### src/rtl/cpu_run_ctrl.sv
// Run/step/halt sequencer for the 8-bit CPU datapath.
// Debounces the front-panel buttons and turns them into a one-clock Tick that
// advances the datapath cycle machine, plus a one-clock CpuClear pulse.
module cpu_run_ctrl #(
    parameter int unsigned PRESCALE  = 2048,
    parameter int unsigned DB_CYCLES = 12000
) (
    input  logic       CLK_12MHz,
    input  logic       Reset_n,
    input  logic       BtnRun_n,
    input  logic       BtnStep_n,
    input  logic       BtnClear_n,
    input  logic       CycleIsFetch,
    input  logic       Halted,
    output logic       Tick,
    output logic       CpuClear,
    output logic [1:0] State,
    output logic       Running
);

    typedef enum logic [1:0] {
        StIdle = 2'd0,
        StRun  = 2'd1,
        StStep = 2'd2,
        StHalt = 2'd3
    } state_e;

    localparam int unsigned PreW = (PRESCALE > 1) ? $clog2(PRESCALE) : 1;
    localparam int unsigned DbW  = $clog2(DB_CYCLES + 1);
    localparam logic [PreW-1:0] PreMax = PreW'(PRESCALE - 1);
    localparam logic [DbW-1:0]  DbMax  = DbW'(DB_CYCLES - 1);

    // Button index: 0 run, 1 step, 2 clear.
    localparam int unsigned BRun   = 0;
    localparam int unsigned BStep  = 1;
    localparam int unsigned BClear = 2;

    logic [2:0]     btn_raw;
    logic [2:0]     sync1_q, sync2_q;
    logic [2:0]     db_q, db_d;       // debounced level, 1 = released
    logic [DbW-1:0] db_cnt_q [3];
    logic [DbW-1:0] db_cnt_d [3];
    logic [2:0]     press;

    state_e          state_q, state_d;
    logic [PreW-1:0] pre_q, pre_d;
    logic [2:0]      tcnt_q, tcnt_d;
    logic            tick_q, tick_d;
    logic            clear_q, clear_d;
    logic            boundary;

    assign btn_raw = {BtnClear_n, BtnStep_n, BtnRun_n};

    // Two-flop synchronisers; reset to the released (high) level.
    always_ff @(posedge CLK_12MHz or negedge Reset_n) begin
        if (!Reset_n) begin
            sync1_q <= 3'b111;
            sync2_q <= 3'b111;
        end else begin
            sync1_q <= btn_raw;
            sync2_q <= sync1_q;
        end
    end

    // Debounce: accept a new level after DB_CYCLES consecutive differing samples.
    always_comb begin
        db_d  = db_q;
        press = 3'b000;
        for (int i = 0; i < 3; i++) begin
            db_cnt_d[i] = '0;
            if (sync2_q[i] != db_q[i]) begin
                if (db_cnt_q[i] == DbMax) begin
                    db_d[i]  = sync2_q[i];
                    press[i] = ~sync2_q[i];
                end else begin
                    db_cnt_d[i] = db_cnt_q[i] + DbW'(1);
                end
            end
        end
    end

    // Debounce state registers.
    always_ff @(posedge CLK_12MHz or negedge Reset_n) begin
        if (!Reset_n) begin
            db_q <= 3'b111;
            for (int i = 0; i < 3; i++) begin
                db_cnt_q[i] <= '0;
            end
        end else begin
            db_q <= db_d;
            for (int i = 0; i < 3; i++) begin
                db_cnt_q[i] <= db_cnt_d[i];
            end
        end
    end

    assign boundary = (pre_q == PreMax);

    // Next-state, prescaler, step counter and registered pulse outputs.
    always_comb begin
        state_d = state_q;
        pre_d   = boundary ? '0 : pre_q + PreW'(1);
        tcnt_d  = tcnt_q;
        tick_d  = 1'b0;
        clear_d = 1'b0;
        if (press[BClear]) begin
            clear_d = 1'b1;
            state_d = StIdle;
            pre_d   = '0;
            tcnt_d  = '0;
        end else begin
            unique case (state_q)
                StIdle: begin
                    if (press[BRun]) begin
                        state_d = StRun;
                    end else if (press[BStep]) begin
                        state_d = StStep;
                        tcnt_d  = '0;
                    end
                end
                StRun: begin
                    if (press[BRun]) begin
                        state_d = StIdle;
                    end else if (boundary) begin
                        if (Halted) begin
                            state_d = StHalt;
                        end else begin
                            tick_d = 1'b1;
                        end
                    end
                end
                StStep: begin
                    if (boundary) begin
                        if (Halted) begin
                            state_d = StHalt;
                        end else if (CycleIsFetch && (tcnt_q != 3'd0)) begin
                            // Back at FETCH after at least one advance: instruction done.
                            state_d = StIdle;
                        end else begin
                            tick_d = 1'b1;
                            tcnt_d = (tcnt_q == 3'd7) ? tcnt_q : tcnt_q + 3'd1;
                        end
                    end
                end
                StHalt: begin
                    state_d = StHalt;
                end
                default: begin
                    state_d = StIdle;
                end
            endcase
        end
    end

    // Sequencer state register.
    always_ff @(posedge CLK_12MHz or negedge Reset_n) begin
        if (!Reset_n) begin
            state_q <= StIdle;
            pre_q   <= '0;
            tcnt_q  <= '0;
            tick_q  <= 1'b0;
            clear_q <= 1'b0;
        end else begin
            state_q <= state_d;
            pre_q   <= pre_d;
            tcnt_q  <= tcnt_d;
            tick_q  <= tick_d;
            clear_q <= clear_d;
        end
    end

    assign Tick     = tick_q;
    assign CpuClear = clear_q;
    assign State    = state_q;
    assign Running  = (state_q == StRun);

endmodule

### config.mk
export PLATFORM = ihp-sg13g2
export DESIGN_NAME = cpu_run_ctrl
export DESIGN_NICKNAME = d
export VERILOG_FILES = /design/src/rtl/cpu_run_ctrl.sv
export SDC_FILE = /design/constraint.sdc
export NUM_CORES = 1
export LEC_CHECK = 0
export ABC_CLOCK_PERIOD_IN_PS = 1400
export BUFFER_PORTS_ARGS = -buffer_cell sg13g2_buf_2
export CAP_MARGIN = 25
export CORE_AREA = 18 18 132 135
export CTS_CLUSTER_SIZE = 7
export DETAILED_ROUTE_END_ITERATION = 12
export DIE_AREA = 0 0 150 153
export PLACE_DENSITY = 0.72
export SLEW_MARGIN = 10
export SYNTH_ARGS = -nofsm -noshare
export SYNTH_HDL_FRONTEND = slang
export SYNTH_SLANG_ARGS = --single-unit
### constraint.sdc
create_clock -name CLK_12MHz -period 1.4 [get_ports CLK_12MHz]
set_clock_uncertainty 0.1 [all_clocks]
set_input_delay 0.07 -clock CLK_12MHz [delete_from_list [all_inputs] [get_ports CLK_12MHz]]
set_output_delay 0.07 -clock CLK_12MHz [all_outputs]
set_load 0.02 [all_outputs]
# After elaboration in Yosys (flattened, before gate mapping)
# Cells that the tools add are included.
totals:
  register_bits: 69
  in_bits: 7
  out_inout_bits: 5
  wordCells: 92
op_classes:
  n_addsub: 5
  n_eq_ne: 21
  n_mux: 41
  bitwise_logic: 3
  n_reduce_logical: 9
ops:
  columns: ["operator", "n"]
  rows:
  - ["$mux 14", 6]
  - ["$add 14x1->14 const B", 3]
  - ["$eq 14x14->1 const B", 3]
  - ["$mux 11", 2]
  - ["$mux 3", 7]
  - ["$mux 2", 9]
  - ["$ne 3x3->1 const B", 6]
  - ["$mux 1", 14]
  - ["$add 11x1->11 const B", 1]
  - ["$eq 11x11->1 const B", 1]
  - ["$ne 4x4->1 const B", 2]
  - ["$pmux 2 s4", 1]
  - ["$reduce_and 7->1", 1]
  - ["$pmux 3 s2", 1]
  - ["$reduce_and 2->1", 3]
  - ["$reduce_bool 3->1", 2]
  - ["$reduce_and 5->1", 1]
  - ["$eq 2x2->1 const B", 2]
  - ["$ne 4x1->1 const B", 1]
  - ["$ne 4x2->1 const B", 1]
  - ["$add 3x1->3 const B", 1]
  - ["$eq 3x3->1 const B", 1]
  - ["$ne 1x1->1", 3]
  - ["$not 1->1", 3]
  - ["other kinds (4)", 4]

# Logic depth before layout (Yosys ltp)
# Gate-level depths: netlist of run 1.
depth:
  ltp_word: 7
  ltp_mapped: 7
  depth_no_buf: 6

# Worst setup path before layout of run 1
# OpenSTA, ideal clock, no wires.
synth_path:
  path_type: "register to register"
  start: "register pre_q[0]"
  end: "register tcnt_q[2]"
  setup_ns: 0.124
  arrival_ns: 1.064
  required_ns: 1.176
  path_slack_ns: 0.112
  path_stages_with_launch: 8
  path_buffers: 1
  period_less_slack_ns: 1.288
  cell_sequence: "dfrbpq_1 > and4_2 > and2_2 > and4_1 > buf_2 > nand3_1 > or2_1 > a21oi_1"
synth_via:
  elab_chain_cells: 3
synth_rtl:
  columns: ["item", "line_no", "source"]
  rows:
  - ["start: declaration", "46", "logic [PreW-1:0] pre_q, pre_d;"]
  - ["start signal: assignment", "165", "pre_q <= pre_d;"]
  - ["$eq 11x11->1", "97", "assign boundary = (pre_q == PreMax);"]
  - ["$ne 3x3->1 (no source line)", null, null]
  - ["$reduce_and 7->1 (no source line)", null, null]
  - ["end signal: assignment", "166", "tcnt_q <= tcnt_d;"]
  - ["end: declaration", "47", "logic [2:0] tcnt_q, tcnt_d;"]
# Every way passes these cells.
# A chain may end at the register's enable or synchronous reset.

# Worst setup path after layout of run 1
layout_path:
  start: "register pre_q[1]"
  end: "register tcnt_q[1]"
# The elaborated chain is that of the path after synthesis.

==> reports/summary.txt, run 1 <==
Finished Cell Area -> 6760 um2
Routability cong. -> 0.445
Tcrit/Tclk final -> 95.4%
Total wire length -> 7840 um
Most frequent cell after synthesis -> dfrbpq_1
Die H -> 153 um
Wire per inst -> 20.1 um
Share of layout cells above drive strength 1 -> 12.0%
Total CTS buffers -> 17
NumNets Final -> 389
Layout Utilization -> 52.4%
Failing checks -> max-fanout violations
Die area -> 23000 um2
Initial Util -> 45.4%
Tapcell Cnt -> 0
Critical path data required time -> 1.51 ns
Drt pass-1 iters -> 4
Overflow after GRT -> 0
Routed length on Metal2 -> 4290 um
WP data arrival -> 1.45 ns
Inst Count DP -> 356
Synth Flop Type -> dfrbpq_1
Relative slew slack -> 87.2%
Final setup fails -> 0
Vias in the first global route -> 2401
Pin count of the biggest net entering global routing -> 17
DRC Markers -> 0
Max_cap viols -> 0
Syn Inst Count -> 313
Worst VDD drop -> 4.74 mV
Final cell count without fillers -> 391
Synthesized Nets -> 320
Clk pin slew, worst setup/hold paths -> 0.03 ns
I/O Buffers -> 11
Via-per-instance ratio -> 5.88
H-tree depth -> 4
Routed length on Metal3 -> 3400 um
Slew Viols, Final -> 0
Clock sinks -> 69
Core ar. -> 12900 um2
RSZ-0062 raised after global routing -> no
Syn avg cell area -> 18.7 um2
FMAX -> 0.748 GHz
Initial antenna violation count -> 0
Clk root buf -> buf_4
Hold path depth -> 0
Outcome -> finished, violations left
Setup TNS -> 0 ns
FF+latch count, synth -> 69
# diodes -> 0
Dpl hpwl -> 5650 um
Power per cell area -> 623 nW/um2
Final ANT Viol Nets -> 0
Worst Setup End Kind -> register
Initial DRC count -> 150
Routed via count -> 2301
WS Path Type -> register to register
Hold Violations, Final -> 0
Die width -> 150 um
Yosys top cell area share -> 57.7%
Area leader, netlist -> dfrbpq_1
Synth-to-Final Area Change -> 15.4%
CP startpoint kind -> register
Unique masters post-synth -> 30
Ys Warns -> 1
Worst slew pin tran -> 0.322 ns
Wire length of the first global-routing pass -> 13300 um
I/O pin count -> 12
Placement Setup Slack -> 0.0590 ns
Commonest cells in the netlist -> dfrbpq_1, nor2_1, xor2_1, xnor2_1
Total global-route track usage -> 5.11%
Max-fanout violation count -> 1
Clk Latency, worst-skew pair -> 0.33 ns
Clock Tree Buf Depth -> 2
Mapped Area -> 5860 um2
Fin Hold WS -> 0.0910 ns
Worst Path Max Fanout -> 7
Setup ws final -> 0.0640 ns
Power Total -> 4.21 mW
Seq/Total Area, Yosys -> 57.7%
Period minus WS final -> 1.34 ns
Area of placed instances -> 6190 um2
Worst Hold Class -> register to register
CTS tree -> built
# rows -> 30
R2r worst-path depth -> 6
LEAKAGE -> 421 nW
Routed Metal4 length -> 149 um
Top cells by area, synth -> dfrbpq_1, nor2_1, xor2_1
placed cells by master, fill, tap and decap left out, drive strengths merged:
cell type    netlist  layout
or2                3       3
dlygate4sd3        0       6
nor2              62      62
xor2              29      29
o21ai              5       5
dfrbpq            69      69
and4              10      10
mux2               2       2
a21oi              9       9
nand2b             7       7
and3               5       5
a21o               1       1
buf                3      64
inv               13      24
nand3             19      19
nor4               3       3
a22oi              1       1
nor3               6       6
xnor2             24      24
and2               6       6
nor2b              7       7
nand2             19      19
nand4              9       9
nand3b             1       1
path summary, 6_finish.rpt:
check / startpoint / end / slack [ns]
min in group asynchronous: Reset_n / db_cnt_q[14] / 0.34
worst max register to register: pre_q[1] / tcnt_q[1] / 0.06
worst min register to register: sync1_q[1] / sync2_q[1] / 0.09
worst max-delay path: pre_q[1] / tcnt_q[1] / 0.06
max in group asynchronous: Reset_n / pre_q[10] / 0.48
worst min-delay path: sync1_q[1] / sync2_q[1] / 0.09
where the power goes:
| group | total (mW) | internal [mW] | switching [mW] |
|---|---|---|---|
| clock | 1.43 | 0.884 | 0.544 |
| combinational | 0.0963 | 0.0399 | 0.0563 |
| sequential | 2.69 | 2.67 | 0.0146 |
| total | 4.21 | 3.60 | 0.615 |
kinds of logic (layout without fill, tap and decap cells):
| family | Yosys count | in the layout | share of synthesized area [%] |
|---|---|---|---|
| multiplexers | 2 | 2 | 0.620 |
| AND/OR/NAND/NOR | 157 | 157 | 24.3 |
| AO/OA/AOI/OAI | 16 | 16 | 2.57 |
| flip-flops | 69 | 69 | 57.7 |
| buffers and inverters | 16 | 94 | 1.61 |
| XOR/XNOR | 53 | 53 | 13.1 |
layout make-up:
| class | instances | area [um2] |
|---|---|---|
| clock buffer | 17 | 392 |
| timing repair buffer | 53 | 470 |
| sequential | 69 | 3380 |
| inverter | 13 | 70.8 |
| fill | 697 | 6140 |
| multi-input combinational | 228 | 2380 |
| clock inverter | 11 | 59.9 |
flip-flops by register name, summed over array words and instances, names as in the netlist:
name	cells
Tick	1
sync2_q	3
pre_q	11
tcnt_q	3
sync1_q	3
db_cnt_q	42
db_q	3
CpuClear	1
State	2
critical path, cell delays in order, from the launching register on:
cell,delay (ns)
dfrbpq_1,0.22
and4_2,0.18
and2_2,0.14
and4_2,0.25
nand3_1,0.13
a21oi_1,0.10
nor2b_1,0.10
layer usage:
layer   vias to the layer above  global-route usage, %  part of all wire [%]
Metal5                        -                      0                     0
Metal4                        0                      0                   1.9
Metal3                       27                   8.07                    43
Metal2                     1028                   12.8                    55
Metal1                     1246                      -                     -
what timing repair did:
item	CTS	global route
gates resized for setup	0	5
setup endpoints to repair	0	14
setup buffers	0	1
hold buffers	6	0
hold endpoints to repair	12	0
Power figures use the tool's default switching activity.
==> inputs of run 2 (changes only) <==
CTS_BUF_LIST = sg13g2_buf_16   (was default)
==> run 2 against run 1 <==
  * The run still ends with max-fanout violations unresolved
  * Power is 24% higher
  * Highest routed layer unchanged
  * Utilization is 2.6 points higher
  * Maximum frequency is 0.35% higher
  * First-iteration DRC count is 7.3% lower
  * Die area stayed put
  * Non-clock buffer count is 3 lower
  * Combinational power is 5.1% lower
  * Worst setup slack better by 0.0046 ns
==> reports/summary.txt, run 2 (same netlist as run 1, synthesis figures left out) <==
Outcome -> finished, violations left
Failing checks -> max-fanout violations
Core ar. -> 12900 um2 (unchanged)
Die H -> 153 um (unchanged)
CP Cell Sequence -> and4_2 > and2_2 > and4_2 > nand3_1 > or2_1 > a21oi_1
Combinational share of power -> 1.7% (-0.6 points)
Synth-to-Final Area Change -> 21.1%
Total CTS buffers -> 17 (unchanged)
Period minus WS final -> 1.33 ns (-0.00465 ns)
Total global-route track usage -> 5.24% (+0.13 points)
Share of layout cells above drive strength 1 -> 12.6% (+0.61 points)
Power per cell area -> 739 nW/um2 (+19%)
Critical Path Max Stage Delay -> 0.22 ns (-0.03 ns)
Initial Util -> 45.4% (unchanged)
Slew Viols, Final -> 0 (unchanged)
NetSw -> 0.753 mW (+22%)
CTS tree -> built
Worst slew pin tran -> 0.311 ns (-0.0114 ns)
Critical path data required time -> 1.38 ns (-0.13 ns)
Initial DRC count -> 139 (-7.3%)
H-tree depth -> 4 (unchanged)
Setup TNS -> 0 ns (unchanged)
Wire per inst -> 20.6 um (+2.8%)
Die area -> 23000 um2 (unchanged)
Fin Hold WS -> 0.0870 ns (-0.00405 ns)
Final ANT Viol Nets -> 0 (unchanged)
Die width -> 150 um (unchanged)
Pin count of the biggest net entering global routing -> 17 (unchanged)
Overflow after GRT -> 0 (unchanged)
Drt pass-1 iters -> 4 (unchanged)
Inst Count DP -> 356 (unchanged)
Routed via count -> 2302 (+0.043%)
FMAX -> 0.751 GHz (+0.35%)
Crit path max-delay cell type -> dfrbpq_1
Initial antenna violation count -> 0 (unchanged)
Worst Hold Class -> input port to asynchronous set/reset pin
Internal power -> 4.49 mW (+25%)
CP startpoint -> pre_q[1]
Via-per-instance ratio -> 5.93 (+0.82%)
Finished Cell Area -> 7090 um2 (+5.0%)
Largest regs -> db_cnt_q x42, pre_q x11
Routability cong. -> 0.445 (unchanged)
I/O pin count -> 12 (unchanged)
Wire length of the first global-routing pass -> 13600 um (+2.3%)
NumNets Final -> 386 (-0.77%)
DRC Markers -> 0 (unchanged)
Flop pwr share -> 51.4% (-12 points)
Commonest non-fill, non-tap cell in the layout -> dfrbpq_1
Tapcell Cnt -> 0 (unchanged)
LEAKAGE -> 410 nW (-2.5%)
Power Total -> 5.24 mW (+24%)
# diodes -> 0 (unchanged)
Setup ws final -> 0.0686 ns (+0.00465 ns)
Dpl hpwl -> 5650 um (unchanged)
Most used cell, CP -> and4_2
R2R Path Start -> pre_q[1]
Clock sinks -> 69 (unchanged)
Register area -> 3380 um2 (unchanged)
WS Path Type -> register to register
Layout Utilization -> 55.0% (+2.6 points)
Vias in the first global route -> 2421 (+0.83%)
Final setup fails -> 0 (unchanged)
Max_cap viols -> 0 (unchanged)
Clock Tree Buf Depth -> 2 (unchanged)
# fillers -> 671 (-3.7%)
Register with the most flip-flops -> db_cnt_q
WP data arrival -> 1.31 ns (-0.14 ns)
Worst Path Max Fanout -> 7 (unchanged)
Clk pin slew, worst setup/hold paths -> 0.02 ns (about the same)
Max-fanout violation count -> 1 (unchanged)
Hold Violations, Final -> 0 (unchanged)
Number of flip-flops in the largest register -> 42 (unchanged)
Placement Setup Slack -> 0.0590 ns (unchanged)
RSZ-0062 raised after global routing -> no
# rows -> 30 (unchanged)
Worst Setup End Kind -> register
Area of placed instances -> 6190 um2 (unchanged)
Most frequent cells in the layout -> dfrbpq_1, nor2_1, xor2_1, buf_1
Switch share -> 14.4% (-0.23 points)
Clock share of power -> 46.9% (+13 points)
Total wire length -> 8000 um (+2.0%)
Clk root buf -> buf_16
Relative slew slack -> 87.6% (+0.45 points)
Clk Latency, worst-skew pair -> 0.21 ns (-0.12 ns)
Tcrit/Tclk final -> 95.1% (-0.33 points)
Worst VDD drop -> 8.19 mV (+73%)
CP startpoint kind -> register
I/O Buffers -> 11 (unchanged)
Multi-input logic area -> 2390 um2 (+0.15%)
Final cell count without fillers -> 388 (-0.77%)
run 2: cell types whose count changed in the layout (fill, tap and decap cells not counted):
| cell | before | now |
|---|---|---|
| nor2_2 | 4 | 5 |
| nor2_1 | 58 | 57 |
| dlygate4sd3_1 | 6 | 3 |
| buf_4 | 1 | 0 |
| buf_16 | 0 | 17 |
| buf_2 | 17 | 18 |
| buf_1 | 30 | 29 |
| buf_8 | 16 | 0 |
run 2: worst max-delay path, delay by kind of cell, from the launching register on:
| family | cells | cell delay, ns |
|---|---|---|
| AO/OA/AOI/OAI | 1 | 0.08 |
| flip-flops | 1 | 0.22 |
| AND/OR/NAND/NOR | 5 | 0.81 |
run 2: path summary, 6_finish.rpt:
check	to	slack (ns)	cells past startpoint
min in group CLK_12MHz	sync2_q[1]	0.09	0
worst max-delay path	tcnt_q[2]	0.07	6
max in group asynchronous	pre_q[10]	0.74	3
worst min register to register	sync2_q[1]	0.09	0
worst max register to register	tcnt_q[2]	0.07	6
worst min-delay path	db_cnt_q[14]	0.09	2
run 2: what timing repair did:
action,CTS,global route
hold buffers,3,0
setup buffers,0,1
gates resized for setup,0,7
endpoints found under the hold margin,3,0
endpoints found under the setup margin,0,14
run 2: power groups by stage:
stage          clock, mW  sequential, mW  combinational (mW)
6_report            2.45            2.69              0.0914
4_1_cts             2.49            2.69              0.0931
5_1_grt             2.58            2.70               0.104
3_3_place_gp           0            2.71              0.0849
3_5_place_dp           0            2.71              0.0865
2_1_floorplan          0            2.71              0.0337
run 2: final cells by class:
type                    count  area share [%]
clock inverters            11           0.844
flip-flops and latches     69            47.7
clock buffers              17            10.9
multi-input cells         228            33.6
inverters                  13           0.998
repair buffers             50            5.96
run 2: per-layer routing:
layer	wire [um]	vias up	share of wire [%]	GRT usage, %
Metal4	215	0	2.7	0
Metal3	3360	39	42	8.09
Metal2	4420	1024	55	13.4
Metal5	0	-	0	0
Metal1	-	1239	-	-
==> inputs of run 3 (changes only) <==
ABC_CLOCK_PERIOD_IN_PS = 1670   (was 1400)
CORE_AREA = 18 18 159 162   (was 18 18 132 135)
DIE_AREA = 0 0 177 180   (was 0 0 150 153)
MAX_ROUTING_LAYER = Metal4   (was default)
PLACE_DENSITY = 0.53   (was 0.72)
clock period = 1.67 ns   (was 1.4 ns; I/O delays follow)
==> run 3 against run 2 <==
  * The run still ends with max-fanout violations unresolved
  * Combinational power shrank 22%
  * Worst hold slack worse by 0.022 ns
  * Global-route usage shrank 0.18 points
  * Cell count shrank 5.4%
  * Sequential cell count stayed put
  * Sequential power down 16%
  * First-iteration DRC count decreased by 53%
  * Register-to-register slack improved by 0.14 ns
  * Power shrank 16%
  * Die area is 39% higher
  * Largest cell class unchanged
==> reports/summary.txt, run 3 (same netlist as run 1, synthesis figures left out) <==
Via-per-instance ratio -> 5.81 (-2.1%)
Tcrit/Tclk final -> 87.4% (-7.7 points)
Routed via count -> 2131 (-7.4%)
WS Path Type -> register to register
Buffers & Inverters on Critical Path -> 0 (unchanged)
Failing checks -> max-fanout violations
Share of layout cells above drive strength 1 -> 10.9% (-1.7 points)
Die width -> 177 um (+18%)
Power per cell area -> 634 nW/um2 (-14%)
Total global-route track usage -> 5.06% (-0.18 points)
Die area -> 31900 um2 (+39%)
Most frequent cells in the layout -> dfrbpq_1, nor2_1, xor2_1
Pin count of the biggest net entering global routing -> 17 (unchanged)
Clk root buf -> buf_16
# hold bufs at CTS -> 4 (+1)
CTS tree -> built
Hold_sp -> Halted
Wire per inst -> 21.3 um (+3.4%)
Commonest non-fill, non-tap cell in the layout -> dfrbpq_1
CP startpoint kind -> register
Placement Setup Slack -> 0.215 ns (+0.156 ns)
Crit path max-delay cell type -> nand4_1
Hold path endpoint -> Tick
Drt pass-1 iters -> 4 (unchanged)
Worst VDD drop -> 6.67 mV (-19%)
Number of flip-flops in the largest register -> 42 (unchanged)
# rows -> 37 (+23%)
I/O Buffers -> 11 (unchanged)
Wire length of the first global-routing pass -> 13400 um (-1.1%)
H-tree depth -> 4 (unchanged)
Power Total -> 4.39 mW (-16%)
Layout Utilization -> 35.2% (-20 points)
R2R setup slack -> 0.21 ns (+0.14 ns)
Critical path data required time -> 1.66 ns (+0.28 ns)
Routability cong. -> 0.563 (+27%)
Vias in the first global route -> 2352 (-2.9%)
Register with the most flip-flops -> db_cnt_q
Setup TNS -> 0 ns (unchanged)
Largest regs -> db_cnt_q x42, pre_q x11
R2r worst-path depth -> 6 (unchanged)
Synth-to-Final Area Change -> 18.4%
Die H -> 180 um (+18%)
NumNets Final -> 365 (-5.4%)
Outcome -> finished, violations left
Worst Hold Class -> input port to register
Max-fanout violation count -> 1 (unchanged)
Final setup fails -> 0 (unchanged)
Initial DRC count -> 65 (-53%)
Inst Count DP -> 335 (-5.9%)
Critical Path Max Stage Delay -> 0.24 ns (+0.02 ns)
Clk Latency, worst-skew pair -> 0.22 ns (about the same)
Final cell count without fillers -> 367 (-5.4%)
Relative slew slack -> 86.7% (-0.90 points)
Max_cap viols -> 0 (unchanged)
Clock Tree Buf Depth -> 2 (unchanged)
CP Cell Sequence -> and4_1 > and3_2 > nand4_1 > a22oi_1 > nand4_1 > a21oi_1
LEAKAGE -> 840 nW (+100%)
Worst Path Max Fanout -> 5 (-2)
Post-CTS Setup Bufs -> 0 (unchanged)
WP data arrival -> 1.45 ns (+0.14 ns)
R2R Path Start -> db_cnt_q[28]
RSZ-0062 raised after global routing -> no
Period minus WS final -> 1.46 ns (+0.128 ns)
DRC Markers -> 0 (unchanged)
Final ANT Viol Nets -> 0 (unchanged)
Clock sinks -> 69 (unchanged)
Initial antenna violation count -> 0 (unchanged)
Dpl hpwl -> 5650 um (about the same)
Tapcell Cnt -> 0 (unchanged)
Hold Violations, Final -> 0 (unchanged)
Worst slew pin tran -> 0.333 ns (+0.0225 ns)
Crit Reg-Reg Endpoint -> State[1]
Most used cell, CP -> nand4_1
# diodes -> 0 (unchanged)
Resized cells post-CTS -> 0 (unchanged)
Setup ws final -> 0.211 ns (+0.142 ns)
Total wire length -> 7820 um (-2.2%)
I/O pin count -> 12 (unchanged)
FMAX -> 0.685 GHz (-8.7%)
Core ar. -> 19700 um2 (+52%)
Clk pin slew, worst setup/hold paths -> 0.02 ns (about the same)
Total CTS buffers -> 17 (unchanged)
Slew Viols, Final -> 0 (unchanged)
Worst Setup End Kind -> register
Hold path depth -> 4
Initial Util -> 29.8% (-16 points)
Family with the most delay on the worst path -> simple AND/OR/NAND/NOR gates
Overflow after GRT -> 0 (unchanged)
Crit. path cell count -> 6 (unchanged)
-- run 3: final cells by class --
type | count | area [um2]
timing repair buffer | 29 | 269
clock buffer | 17 | 771
clock inverter | 11 | 59.9
multi-input combinational | 228 | 2380
sequential | 69 | 3380
inverter | 13 | 70.8
fill | 1238 | 12700
-- run 3: how the worst max path moves through the flow --
stage                      start         to  slack, ns
floorplan               pre_q[0]  tcnt_q[2]       0.38
global placement     db_cnt_q[0]   State[0]       0.25
detailed placement  db_cnt_q[28]   State[1]       0.22
CTS                 db_cnt_q[28]   State[1]       0.22
global route         db_cnt_q[0]   State[0]       0.08
finish              db_cnt_q[28]   State[1]       0.21
-- run 3: per-layer routing --
metal,share of wire [%],GRT usage [%],wire [um]
Metal5,0,-,0
Metal4,0.83,0,65
Metal3,43,5.87,3400
Metal2,56,9.11,4360
-- run 3: where the power goes --
group          total (mW)  switching (mW)  internal (mW)
registers            2.26          0.0141           2.24
clock network        2.06           0.577           1.48
logic              0.0711          0.0434         0.0276
-- run 3: tightest hold or removal path: stages --
cell     delay, ns
buf_2         0.06
nor2b_1       0.04
a22oi_1       0.09
nor3_1        0.07
-- run 3: stage by stage --
stage	hold slack, ns	instance area, um2
2_1_floorplan	0.0343	5860
3_3_place_gp	0.0864	6030
3_5_place_dp	0.0878	6030
4_1_cts	0.0514	6930
5_1_grt	0.0576	6930
6_report	0.0652	6930
